===== src/rtl/pc_unit_pkg.sv =====
// pc_unit_pkg: shared PC-unit state encodings and IF-stage/debug default constants
package pc_unit_pkg;
  typedef enum logic [1:0] {
    ST_IDLE   = 2'd0,
    ST_RUN    = 2'd1,
    ST_STEP   = 2'd2,
    ST_HALTED = 2'd3
  } pc_state_e;
  localparam logic [31:0] DEFAULT_RESET_PC = 32'h0000_0000;
  localparam int unsigned DEFAULT_INCR = 4;
endpackage


===== src/rtl/pc_fetch_counter.sv =====
// pc_fetch_counter: saturating counter with enable for counting advancing fetch cycles
module pc_fetch_counter #(
  parameter int CNT_W = 32
) (
  input  logic             clk,
  input  logic             rst,
  input  logic             en,
  output logic [CNT_W-1:0] count
);
  always_ff @(posedge clk) begin
    if (rst) count <= '0;
    else if (en && !(&count)) count <= count + 1'b1;
  end
endmodule


===== src/rtl/pc_unit.sv =====
// pc_unit: parametrised PC with next-PC selection, debug run/step/halt FSM, misaligned trap and fetch counter
module pc_unit
  import pc_unit_pkg::*;
#(
  parameter int              PC_W       = 32,
  parameter logic [PC_W-1:0] RESET_PC   = PC_W'(DEFAULT_RESET_PC),
  parameter int unsigned     INCR       = DEFAULT_INCR,
  parameter int              ALIGN_BITS = 2,
  parameter int              CNT_W      = 32
) (
  input  logic             clk,
  input  logic             rst,
  input  logic             i_run,
  input  logic             i_step,
  input  logic             i_stall,
  input  logic             i_redirect,
  input  logic [PC_W-1:0]  i_redirect_pc,
  input  logic             i_halt_req,
  output logic [PC_W-1:0]  o_pc,
  output logic [PC_W-1:0]  o_pc_next_seq,
  output logic             o_fetch_valid,
  output logic [1:0]       o_state,
  output logic             o_misaligned,
  output logic [CNT_W-1:0] o_fetch_count
);
  localparam logic [PC_W-1:0] ALIGN_MASK = PC_W'((64'd1 << ALIGN_BITS) - 64'd1);
  pc_state_e state, state_d;
  logic [PC_W-1:0] pc_d;
  logic active, aligned, advance, trap;
  assign active        = (state == ST_RUN) || (state == ST_STEP);
  assign aligned       = (i_redirect_pc & ALIGN_MASK) == '0;
  // halt_req outranks everything; a redirect (good or bad) outranks stall
  assign advance       = active && !i_halt_req && (i_redirect ? aligned : !i_stall);
  assign trap          = active && !i_halt_req && i_redirect && !aligned;
  assign o_pc_next_seq = o_pc + PC_W'(INCR);
  assign o_fetch_valid = active;
  assign o_state       = state;
  assign pc_d          = !advance ? o_pc : i_redirect ? i_redirect_pc : o_pc_next_seq;
  always_comb begin
    state_d = state;
    case (state)
      ST_IDLE: state_d = i_run ? ST_RUN : i_step ? ST_STEP : ST_IDLE;
      ST_RUN:  state_d = (i_halt_req || trap) ? ST_HALTED : ST_RUN;
      ST_STEP: state_d = (i_halt_req || trap) ? ST_HALTED : advance ? ST_IDLE : ST_STEP;
      default: state_d = ST_HALTED;
    endcase
  end
  always_ff @(posedge clk) begin
    if (rst) begin
      state        <= ST_IDLE;
      o_pc         <= RESET_PC;
      o_misaligned <= 1'b0;
    end else begin
      state        <= state_d;
      o_pc         <= pc_d;
      o_misaligned <= o_misaligned | trap;
    end
  end
  pc_fetch_counter #(.CNT_W(CNT_W)) u_cnt (
    .clk  (clk),
    .rst  (rst),
    .en   (advance),
    .count(o_fetch_count)
  );
endmodule


===== config.mk =====
export PLATFORM = ihp-sg13g2
export DESIGN_NAME = pc_unit
export DESIGN_NICKNAME = d
export VERILOG_FILES = /design/src/rtl/pc_unit_pkg.sv /design/src/rtl/pc_fetch_counter.sv /design/src/rtl/pc_unit.sv
export SDC_FILE = /design/constraint.sdc
export NUM_CORES = 1
export LEC_CHECK = 0
export ABC_AREA = 1
export BUFFER_PORTS_ARGS = -buffer_cell sg13g2_buf_2
export CAP_MARGIN = 15
export CORE_MARGIN = 20
export CORE_UTILIZATION = 53
export CTS_BUF_LIST = sg13g2_buf_4 sg13g2_buf_8
export DETAILED_ROUTE_END_ITERATION = 10
export PLACE_DENSITY = 0.83
export SETUP_SLACK_MARGIN = 0.15
export SKIP_CTS_REPAIR_TIMING = 1
export SLEW_MARGIN = 10
export SYNTH_ARGS = -nofsm -noshare
export SYNTH_HDL_FRONTEND = slang
export SYNTH_SLANG_ARGS = --single-unit
export TNS_END_PERCENT = 30

===== constraint.sdc =====
create_clock -name clk -period 2.8 [get_ports clk]
set_input_delay 0.56 -clock clk [delete_from_list [all_inputs] [get_ports clk]]
set_output_delay 0.56 -clock clk [all_outputs]
set_load 0.01 [all_outputs]

# Word-level counts from Yosys, hierarchy flattened
# Index checks and enable logic that the tools add are counted.
dict set report totals {
  register_bits 67
  inputBits 39
}
dict set report classes {
  addsub 2
  n_eq_ne 2
  mux 8
  bitwise_logic 1
  n_reduce_logical 14
}
# op count
set op_table {}
lappend op_table {{$add 32x1->32 const B} 1}
lappend op_table {{$add 32x3->32 const B} 1}
lappend op_table {{$logic_not 32->1} 1}
lappend op_table {{$mux 32} 1}
lappend op_table {{$reduce_and 32->1} 1}
lappend op_table {{$mux 2} 5}
lappend op_table {{$pmux 2 s3} 1}
lappend op_table {{$logic_and 1x1->1} 5}
lappend op_table {{$logic_not 1->1} 4}
lappend op_table {{$eq 2x1->1 const B} 1}
lappend op_table {{$eq 2x2->1 const B} 1}
lappend op_table {{$logic_not 2->1} 1}
lappend op_table {{$logic_or 1x1->1} 2}
lappend op_table {{$mux 1} 1}
lappend op_table {{$or 1x1->1} 1}

# Depth between registers and ports, before layout
# Gate-level depths: netlist (run 1).
dict set report depth {
  depth_word 8
  ltp_mapped 19
  depth_no_buf 19
}

# Hierarchy
# Synthesis (run 1) repeated with hierarchy kept, for this count alone.
dict set report hier_totals {
  hier_cells 552
  hier_area_um2 7502.3
}
# module instances cells_each area_each_um2
set by_module_without_submodules {}
lappend by_module_without_submodules {pc_unit 1 290 3953.3}
lappend by_module_without_submodules {pc_fetch_counter 1 262 3549.0}

# Worst setup path after synthesis (run 1)
# No wires, ideal clock.
dict set report synth_timing {
  path_kind {register to output}
  start {register o_pc[2]}
  end {output port o_pc_next_seq[30]}
  arrival_ps 2138
  required_time_ps 2240
  slack_ps 102
  path_stages_with_launch 15
  n_path_buf 1
  path_cell_list {dfrbpq_1 > buf_8 > nand3_1 > nor3_2 > nand4_1 > nor3_2 > nand4_1 > nor3_2 > nand4_1 > nor3_2 > nand4_1 > nor3_2 > nand3_1 > nand2_1 > inv_1}
}
dict set report synth_via {
  elab_chain_len 1
}
# element line_no
set synth_rtl {}
lappend synth_rtl {{start: declaration} pc_unit.sv:19} ;# output logic [PC_W-1:0] o_pc,
lappend synth_rtl {{start signal: assignment} pc_unit.sv:55} ;# o_pc <= pc_d;
lappend synth_rtl {{$add 32x3->32} pc_unit.sv:35} ;# assign o_pc_next_seq = o_pc + PC_W'(INCR);
lappend synth_rtl {{end: declaration} pc_unit.sv:20} ;# output logic [PC_W-1:0] o_pc_next_seq,
# No other way between the ends.

# Final worst setup path (run 1)
dict set report layout_timing {
  start {register o_pc[4]}
  end {output port o_pc_next_seq[28]}
}
# Same word-level chain as after synthesis.

==> impl_metrics.toml, run 1 <==
[status]
outcome = "finished with violations"
failed_checks = "fanout limit, setup timing"

[drt]
via_per_inst = 5.30
wl_metal3_um = 7000
num_vias = 4022
wl_metal4_um = 633
firstDrtPassIters = 4
drc = 0
drt-metal2-wl_um = 9610
drt_iter0_drc = 222
post_drt_wl_per_cell_um = 22.7
drtAntennaViolNets = 0
wirelength_um = 17200

[hold_path]
hp-class = "flip-flop to flip-flop"

[pwr]
cellPowerDensity_nw_per_um2 = 244
peakVddDrop_mv = 4.39
p_leak_nw = 236
total_power_mw = 2.28

[timing]
min_period_ps = 3050
setup_slack_ps = -252
rsz0062_at_grt = "yes"
drv_slew = 0
relSlewSlack_pct = 88.6
max_slew.worst_pin.slew_ps = 286
setup_viol_count_final = 8
fin_crit_sh_pct = 109
finalSetupTns_ps = -1210
timing.fmax_mhz = 328
hold_violations = 0
skew_ps = 4.55
drv_fanout = 1

[final_layout]
final_util_pct = 75.1
final_cell_mix = "buf_2 (141), inv_1 (85), tiehi (67)"
drive_gt1_share_pct = 24.9
nets = 787
layout_commonest_cell = "buf_2"
num_antenna_cells = 0
fill_cells = 626
syn_to_final_growth_pct = 35.4
finalNonFillerCells = 759

[global_route]
first_global_vias = 3853
antenna_found_initial = 0
grt_use_total_pct = 9.57
grt_max_degree = 17
grt_pass1_wl_um = 25600
grt-ovfl-total = 0

[logic_synthesis]
yosysWarnings = 1
postSynthAreaPerCell_um2 = 14.1
syn_area_um2 = 6920
synth_cell_types = 28
ys_ff_latch = 67
syn-instance-count = 490
synth-seq-area-share_pct = 47.4

[setup_path]
rr_worst_depth = 18
cp-start-kind = "flip-flop"
crit_fanout = 5
critical_path_required_ps = 2240
endpoint = "o_pc_next_seq[28]"
arrival_ps = 2490
path_class = "flip-flop to output port"
r2r_start = "o_pc[3]$_SDFFE_PP0P_"
rrSetupSlack_ps = 310
worstSetupEndpointType = "output port"
crit_path_start = "o_pc[4]$_SDFFE_PP0P_"
r2r_end = "o_pc[29]$_SDFFE_PP0P_"

[placement]
portBuffers = 138
gp_congestion = 0.590
place.detailed.hpwl_um = 13600
post-place-cells = 704

[clock_tree]
clkSinkCount = 67
clock_path_buffers = 2
h-tree-depth = 4
cts_tree = "built"
cts_made_buffers = 17
clk_latency_ps = 330
clkTransAtPathRegs_ps = 30
cts_root_buffer = "buf_4"

[floorplan]
rows = 29
core_um2 = 12500
initial_utilization_pct = 55.5
num_tap_cells = 0
die_width_um = 154
floorplan.io_pins = 139
dieHeight_um = 154
dieArea_um2 = 23800

[flow_run]
maxCapViolCount = 0
==> layout make-up <==
| cell class | count | area (um^2) | share of cell area (%) |
|---|---|---|---|
| Sequential cell | 67 | 3290 | 35.1 |
| Multi-Input combinational cell | 321 | 3000 | 32.0 |
| Timing Repair Buffer | 199 | 1720 | 18.3 |
| Tie cell | 67 | 486 | 5.19 |
| Inverter | 75 | 417 | 4.45 |
| Clock buffer | 17 | 392 | 4.18 |
| Clock inverter | 13 | 70.8 | 0.755 |
==> worst min-delay path by stage <==
stage,start,cells past startpoint,end,slack [ps]
6_report,o_misaligned$_SDFF_PP0_,2,o_misaligned$_SDFF_PP0_,290
5_1_grt,o_misaligned$_SDFF_PP0_,2,o_misaligned$_SDFF_PP0_,300
4_1_cts,o_misaligned$_SDFF_PP0_,2,o_misaligned$_SDFF_PP0_,290
3_5_place_dp,o_misaligned$_SDFF_PP0_,2,o_misaligned$_SDFF_PP0_,280
3_3_place_gp,o_misaligned$_SDFF_PP0_,2,o_misaligned$_SDFF_PP0_,270
2_1_floorplan,o_misaligned$_SDFF_PP0_,2,o_misaligned$_SDFF_PP0_,290
==> registers in the layout, summed over array words and instances, names as in the netlist <==
register and cells:
o_misaligned 1, o_pc 32, o_state 2, u_cnt.count 32
==> critical path, cell delays in order, from the launching register on <==
cell and delay [ps]:
dfrbpq_2 210, nand3_1 150, nor3_2 110, nand4_1 160
nor3_2 110, nand4_1 180, nor3_2 150, nand4_1 200
nor3_2 120, nand4_1 180, nor3_2 160, buf_2 130
xor2_1 150, buf_2 130
==> synth_stat cells, drive strengths merged <==
| master | instances | share of area (%) |
|---|---|---|
| inv | 75 | 6.0 |
| dfrbpq | 67 | 47 |
| a21oi | 63 | 8.4 |
| nor2 | 61 | 6.4 |
| nand2 | 54 | 5.8 |
| nor3 | 49 | 6.9 |
| o21ai | 27 | 3.5 |
| buf | 26 | 4.1 |
| nor2b | 15 | 2.0 |
| nand4 | 14 | 2.2 |
| xnor2 | 13 | 2.7 |
| nand3 | 8 | 1.0 |
| a221oi | 6 | 1.3 |
| xor2 | 5 | 1.0 |
| and2 | 2 | 0.26 |
| a21o | 1 | 0.18 |
| a22oi | 1 | 0.16 |
| and3 | 1 | 0.18 |
| nand2b | 1 | 0.13 |
| tiehi | 1 | 0.10 |
==> where the power goes <==
group | switching (mW) | total [mW] | internal (mW)
Clock | 0.284 | 0.728 | 0.444
Sequential | 0.0222 | 1.35 | 1.33
Combinational | 0.123 | 0.200 | 0.0769
Total | 0.429 | 2.28 | 1.85
==> logic make-up after synthesis <==
family	share of synthesized area, %
DFF	47.4
AOI/OAI and AO/OA	13.6
and+or+nand+nor	25.0
buffers and inverters	10.1
xor gates and xnor gates	3.78
other	0.105
==> routing by layer <==
| layer | vias up | GRT usage [%] | part of all wire (%) |
|---|---|---|---|
| Metal3 | 114 | 13.9 | 41 |
| Metal2 | 1799 | 25.8 | 56 |
| Metal5 | - | 0 | 0 |
| Metal4 | 0 | 0.0964 | 3.7 |
| Metal1 | 2109 | - | - |
==> stage by stage <==
step	hold slack, ps	setup WS [ps]	cell area (um^2)
global placement	273	136	8630
finish	286	-252	9370
global route	297	-462	9370
CTS	287	-485	9090
floorplan	287	102	7400
detailed placement	278	-34.9	8630
No activity file was read; power rests on OpenSTA's default activity.
==> inputs of run 2 (changes only) <==
--- a/config.mk
+++ b/config.mk
@@ -9,10 +9,10 @@
 export BUFFER_PORTS_ARGS = -buffer_cell sg13g2_buf_2
 export CAP_MARGIN = 15
 export CORE_MARGIN = 20
-export CORE_UTILIZATION = 53
+export CORE_UTILIZATION = 48
 export CTS_BUF_LIST = sg13g2_buf_4 sg13g2_buf_8
 export DETAILED_ROUTE_END_ITERATION = 10
-export PLACE_DENSITY = 0.83
+export PLACE_DENSITY = 0.79
 export SETUP_SLACK_MARGIN = 0.15
 export SKIP_CTS_REPAIR_TIMING = 1
 export SLEW_MARGIN = 10
==> constraint.sdc (replaced) <==
create_clock -name clk -period 2.6 [get_ports clk]
set_input_delay 0.52 -clock clk [delete_from_list [all_inputs] [get_ports clk]]
set_output_delay 0.52 -clock clk [all_outputs]
set_load 0.01 [all_outputs]
==> run 2 against run 1 <==
Net effect: the flow still finishes with violations (fanout limit, setup timing); critical path depth rose by 1; utilization fell by 6.6 points; final area rose by 2.4%; sequential power rose by 8%; clock power rose by 7.8%; final cell count rose by 3.0%; sequential share of layout area fell by 0.72 points; routed wire length rose by 0.81%; non-clock buffer count rose by 23; first-iteration DRC count rose by 7.2%.
==> impl_metrics.toml, run 2 (synthesis gave the netlist of run 1 again) <==
[pwr]
p_leak_nw = 332
cellPowerDensity_nw_per_um2 = 257
peakVddDrop_mv = 6.43

[clock_tree]
clk_latency_ps = 340
clock_path_buffers = 2
clkTransAtPathRegs_ps = 30
h-tree-depth = 4
cts_root_buffer = "buf_4"
cts_made_buffers = 17
cts_tree = "built"
clkSinkCount = 67

[global_route]
grtUsagemetal3_pct = 13.6
grt-ovfl-total = 0
grt_max_degree = 17
first_global_vias = 3831
gr-max-usage-layer = "Metal2"
antenna_found_initial = 0
grt_use_total_pct = 8.56
metal4_usage_pct = 0.0529
grt_pass1_wl_um = 25100
metal2_usage_pct = 21.5

[final_layout]
drive_gt1_share_pct = 26.1
layout_commonest_cell = "buf_2"
num_antenna_cells = 0
multi_input_area_um2 = 3040
seq_area_um2 = 3300
syn_to_final_growth_pct = 38.7
final_cell_mix = "buf_2 (140), inv_1 (84), buf_1 (81)"
nets = 810
fill_cells = 691

[status]
failed_checks = "fanout limit, setup timing"
outcome = "finished with violations"

[placement]
portBuffers = 138
place.detailed.hpwl_um = 13400
gp_congestion = 0.581
dp_slack_ps = 19.9

[timing]
setup_slack_ps = -324
skew_ps = 11.5
fin_crit_sh_pct = 112
finalSetupTns_ps = -2130
setup_viol_count_final = 10
max_slew.worst_pin.slew_ps = 210
timing.fmax_mhz = 342
hold_violations = 0
relSlewSlack_pct = 91.6
min_period_ps = 2920
drv_slew = 0
rsz0062_at_grt = "yes"
drv_fanout = 1

[setup_path]
cp-start-kind = "flip-flop"
arrival_ps = 2400
worstSetupEndpointType = "output port"
critical_path_required_ps = 2080
crit_fanout = 3
path_class = "flip-flop to output port"
rr_worst_depth = 20

[floorplan]
die_width_um = 160
rows = 31
num_tap_cells = 0
core_um2 = 14000
dieArea_um2 = 25600
initial_utilization_pct = 49.4
dieHeight_um = 160
floorplan.io_pins = 139

[drt]
wl_metal4_um = 599
drt_iter0_drc = 238
wl_metal3_um = 7580
drt-metal2-wl_um = 9200
firstDrtPassIters = 4
drtAntennaViolNets = 0
wirelength_um = 17400
drc = 0
num_vias = 4088
via_per_inst = 5.23
post_drt_wl_per_cell_um = 22.2

[flow_run]
maxCapViolCount = 0

[hold_path]
holdPathStages = 2
hp-class = "flip-flop to flip-flop"
==> run 2: cell count changes in the layout (fill, tap and decap cells not counted), sizes merged <==
cell | before | now
buf | 216 | 239
==> run 2: worst max-delay path: stages (launching register included) <==
cell      delay (ps)
dfrbpq_1         220
nand3_1          160
nor3_2           110
nand4_1          170
nor3_2           120
nand4_1          160
nor3_2           130
nand4_1          160
nor3_2           120
nand4_1          210
nor3_2           140
buf_2            130
a21oi_1           80
nor2_2            80
buf_2             90
==> run 2: metrics by stage <==
step	hold WS (ps)	total power, mW	cells	utilization [%]	instance area (um^2)
2_1_floorplan	287	1.59	556	-	7400
3_3_place_gp	272	1.67	715	62.2	8710
3_5_place_dp	280	1.68	715	62.2	8710
4_1_cts	290	2.47	745	65.5	9170
5_1_grt	298	2.55	782	68.5	9600
6_report	292	2.46	782	68.5	9600
==> run 2: cell type report <==
type                       count  area share (%)
clock buffer                  17            4.08
clock inverter                13           0.737
inverter                      75            4.41
multi-input combinational    321            31.7
sequential                    67            34.4
tie                           67            5.07
timing repair buffer         222            19.6
==> run 2: layer usage <==
metal | share of wire (%) | vias up
Metal3 | 44 | 115
Metal5 | 0.023 | -
Metal2 | 53 | 1813
Metal4 | 3.4 | 2
Metal1 | - | 2158
==> run 2: report_power, final <==
part           switching [mW]  internal (mW)
clock                   0.306          0.478
combinational           0.135         0.0861
sequential             0.0223           1.43
==> run 2: final timing paths <==
kind,startpoint,end,slack [ps]
max,o_pc[2]$_SDFFE_PP0P_,o_pc_next_seq[29],-320
min,o_pc[0]$_SDFFE_PP0P_,o_pc[0]$_SDFFE_PP0P_,290
max reg2reg,u_cnt.count[6]$_SDFFE_PP0P_,u_cnt.count[15]$_SDFFE_PP0P_,280
min reg2reg,o_pc[0]$_SDFFE_PP0P_,o_pc[0]$_SDFFE_PP0P_,290
==> inputs of run 3 (changes only) <==
--- a/config.mk
+++ b/config.mk
@@ -14,7 +14,6 @@
 export DETAILED_ROUTE_END_ITERATION = 10
 export PLACE_DENSITY = 0.79
 export SETUP_SLACK_MARGIN = 0.15
-export SKIP_CTS_REPAIR_TIMING = 1
 export SLEW_MARGIN = 10
 export SYNTH_ARGS = -nofsm -noshare
 export SYNTH_HDL_FRONTEND = slang
==> run 3 against run 2 <==
Net effect: the flow still finishes with violations (fanout limit, setup timing); sequential share of layout area decreased by 0.89 points; maximum frequency down 2.9%; clock skew down 0.88 ps; critical endpoint is now o_pc_next_seq[25]; clock-buffer cell count unchanged; worst setup slack worse by 89 ps; highest routed layer unchanged; register-to-register slack got worse by 550 ps; die area stayed put; global-route usage rose by 0.79 points; via count grew 7.6%.
==> impl_metrics.toml, run 3 (synthesis gave the netlist of run 1 again) <==
[setup_path]
cp_num_cells = 17
worstSetupEndpointType = "output port"
r2r_start = "o_pc[2]$_SDFFE_PP0P_"
path_cells = "nand2_2, nor3_2, nand4_1, nor3_2, nand4_1, nor3_2, nand4_1, nor3_2, nand4_1, buf_2, buf_1, buf_1, buf_1, buf_1, buf_1, xnor2_1, buf_2"
rrSetupSlack_ps = -270
path_class = "flip-flop to output port"
r2r_end = "o_pc[24]$_SDFFE_PP0P_"
crit_fanout = 3
critical_path_required_ps = 2080
endpoint = "o_pc_next_seq[25]"
cpMostUsedCell = "buf_1"
cp-start-kind = "flip-flop"
crit_path_start = "o_pc[2]$_SDFFE_PP0P_"
crit_buf_inv = 7
cp_top_family = "simple AND/OR/NAND/NOR gates"
rr_worst_depth = 27
arrival_ps = 2490
slowest_stage = "dfrbpq_2"
max_stage_delay_ps = 200

[final_layout]
nets = 843
final_cell_mix = "buf_2 (147), buf_1 (107), inv_1 (84)"
drive_gt1_share_pct = 25.9
num_antenna_cells = 0
syn_to_final_growth_pct = 42.3
fill_cells = 671
final_util_pct = 70.3
layout_commonest_cell = "buf_2"

[clock_tree]
cts_made_buffers = 17
cts_root_buffer = "buf_4"
cts_tree = "built"
clk_latency_ps = 340
h-tree-depth = 4
clock_path_buffers = 2
clkTransAtPathRegs_ps = 30
clkSinkCount = 67

[pwr]
internal_power_mw = 2.00
power_frac_clock_pct = 31.7
total_power_mw = 2.47
power_frac_seq_pct = 59.0
p_leak_nw = 321
swShare_pct = 19.0
cellPowerDensity_nw_per_um2 = 251
total_switching_power_mw = 0.469
combPwrFrac_pct = 9.3
peakVddDrop_mv = 8.62

[global_route]
first_global_vias = 4056
grtUsagemetal3_pct = 14.0
grt_pass1_wl_um = 27500
grt_use_total_pct = 9.36
antenna_found_initial = 0
metal2_usage_pct = 24.4
grt-ovfl-total = 0
metal4_usage_pct = 0.265
gr-max-usage-layer = "Metal2"
grt_max_degree = 17

[timing]
timing.fmax_mhz = 332
max_slew.worst_pin.slew_ps = 197
setup_slack_ps = -412
relSlewSlack_pct = 92.1
fin_crit_sh_pct = 116
drv_fanout = 1
rsz0062_at_grt = "yes"
setup_viol_count_final = 16
min_period_ps = 3010
skew_ps = 10.6
drv_slew = 0
hold_violations = 0

[floorplan]
dieHeight_um = 160
dieArea_um2 = 25600
initial_utilization_pct = 49.4
rows = 31
core_um2 = 14000
num_tap_cells = 0
floorplan.io_pins = 139
die_width_um = 160

[placement]
place.detailed.hpwl_um = 13400
portBuffers = 138
gp_congestion = 0.581
dp_slack_ps = 19.9

[drt]
wirelength_um = 18500
via_per_inst = 5.40
drt_iter0_drc = 303
wl_metal3_um = 7820
firstDrtPassIters = 5
num_vias = 4397
drtAntennaViolNets = 0
drt-metal2-wl_um = 9610
post_drt_wl_per_cell_um = 22.7
wl_metal4_um = 1030
drc = 0

[status]
outcome = "finished with violations"
failed_checks = "fanout limit, setup timing"

[flow_run]
maxCapViolCount = 0

[hold_path]
hp-class = "flip-flop to flip-flop"
## run 3: worst min path at each step
stage                                  startpoint                      endpoint  slack [ps]  cells after the start
after floorplan           o_misaligned$_SDFF_PP0_       o_misaligned$_SDFF_PP0_         290                      2
after global placement    o_misaligned$_SDFF_PP0_       o_misaligned$_SDFF_PP0_         270                      2
after detailed placement     o_pc[1]$_SDFFE_PP0P_          o_pc[1]$_SDFFE_PP0P_         280                      2
after CTS                    o_pc[1]$_SDFFE_PP0P_          o_pc[1]$_SDFFE_PP0P_         290                      2
after global routing                          rst  u_cnt.count[15]$_SDFFE_PP0P_         300                      2
final                        o_pc[0]$_SDFFE_PP0P_          o_pc[0]$_SDFFE_PP0P_         290                      2
## run 3: cell type report
class	instances	area [um^2]	share of cell area, %
clock buffer	17	392	3.98
clock inverter	13	70.8	0.719
inverter	75	423	4.29
multi-input combinational	321	3040	30.9
sequential	67	3300	33.5
tie	67	486	4.94
timing repair buffer	255	2130	21.7
## run 3: worst reg2reg max path: cells and delay by family, from the launching register on
family	cells	stage delay [ps]
AO/OA/AOI/OAI	2	170
flip-flops	1	200
XOR/XNOR	1	150
AND/OR/NAND/NOR	9	1140
buffers and inverters	15	1120
## run 3: per-layer routing
layer	vias up	share of wire, %
Metal5	-	0.10
Metal4	3	5.5
Metal3	199	42
Metal2	1966	52
Metal1	2229	-
## run 3: repair_timing
action,4_1_cts,5_1_grt
gates resized for setup,17,26
setup endpoints to repair,28,53
hold buffers,0,0
setup buffers,52,18
pin swaps,8,22
## run 3: metrics by stage
step / instances / TNS, ps / hold slack, ps / cell area (um^2)
after detailed placement: 715 / 0 / 280 / 8710
after global routing: 815 / -6670 / 300 / 9850
after global placement: 715 / 0 / 272 / 8710
after CTS: 797 / -1610 / 290 / 9620
after floorplan: 556 / -99.4 / 287 / 7400
final: 815 / -3980 / 291 / 9850
## run 3: power by group through the flow
| stage | sequential, mW | combinational, mW | clock, mW |
|---|---|---|---|
| finish | 1.46 | 0.230 | 0.785 |
| detailed placement | 1.47 | 0.211 | 0 |
| global placement | 1.47 | 0.206 | 0 |
| global route | 1.46 | 0.253 | 0.844 |
| floorplan | 1.47 | 0.114 | 0 |
| CTS | 1.46 | 0.219 | 0.798 |
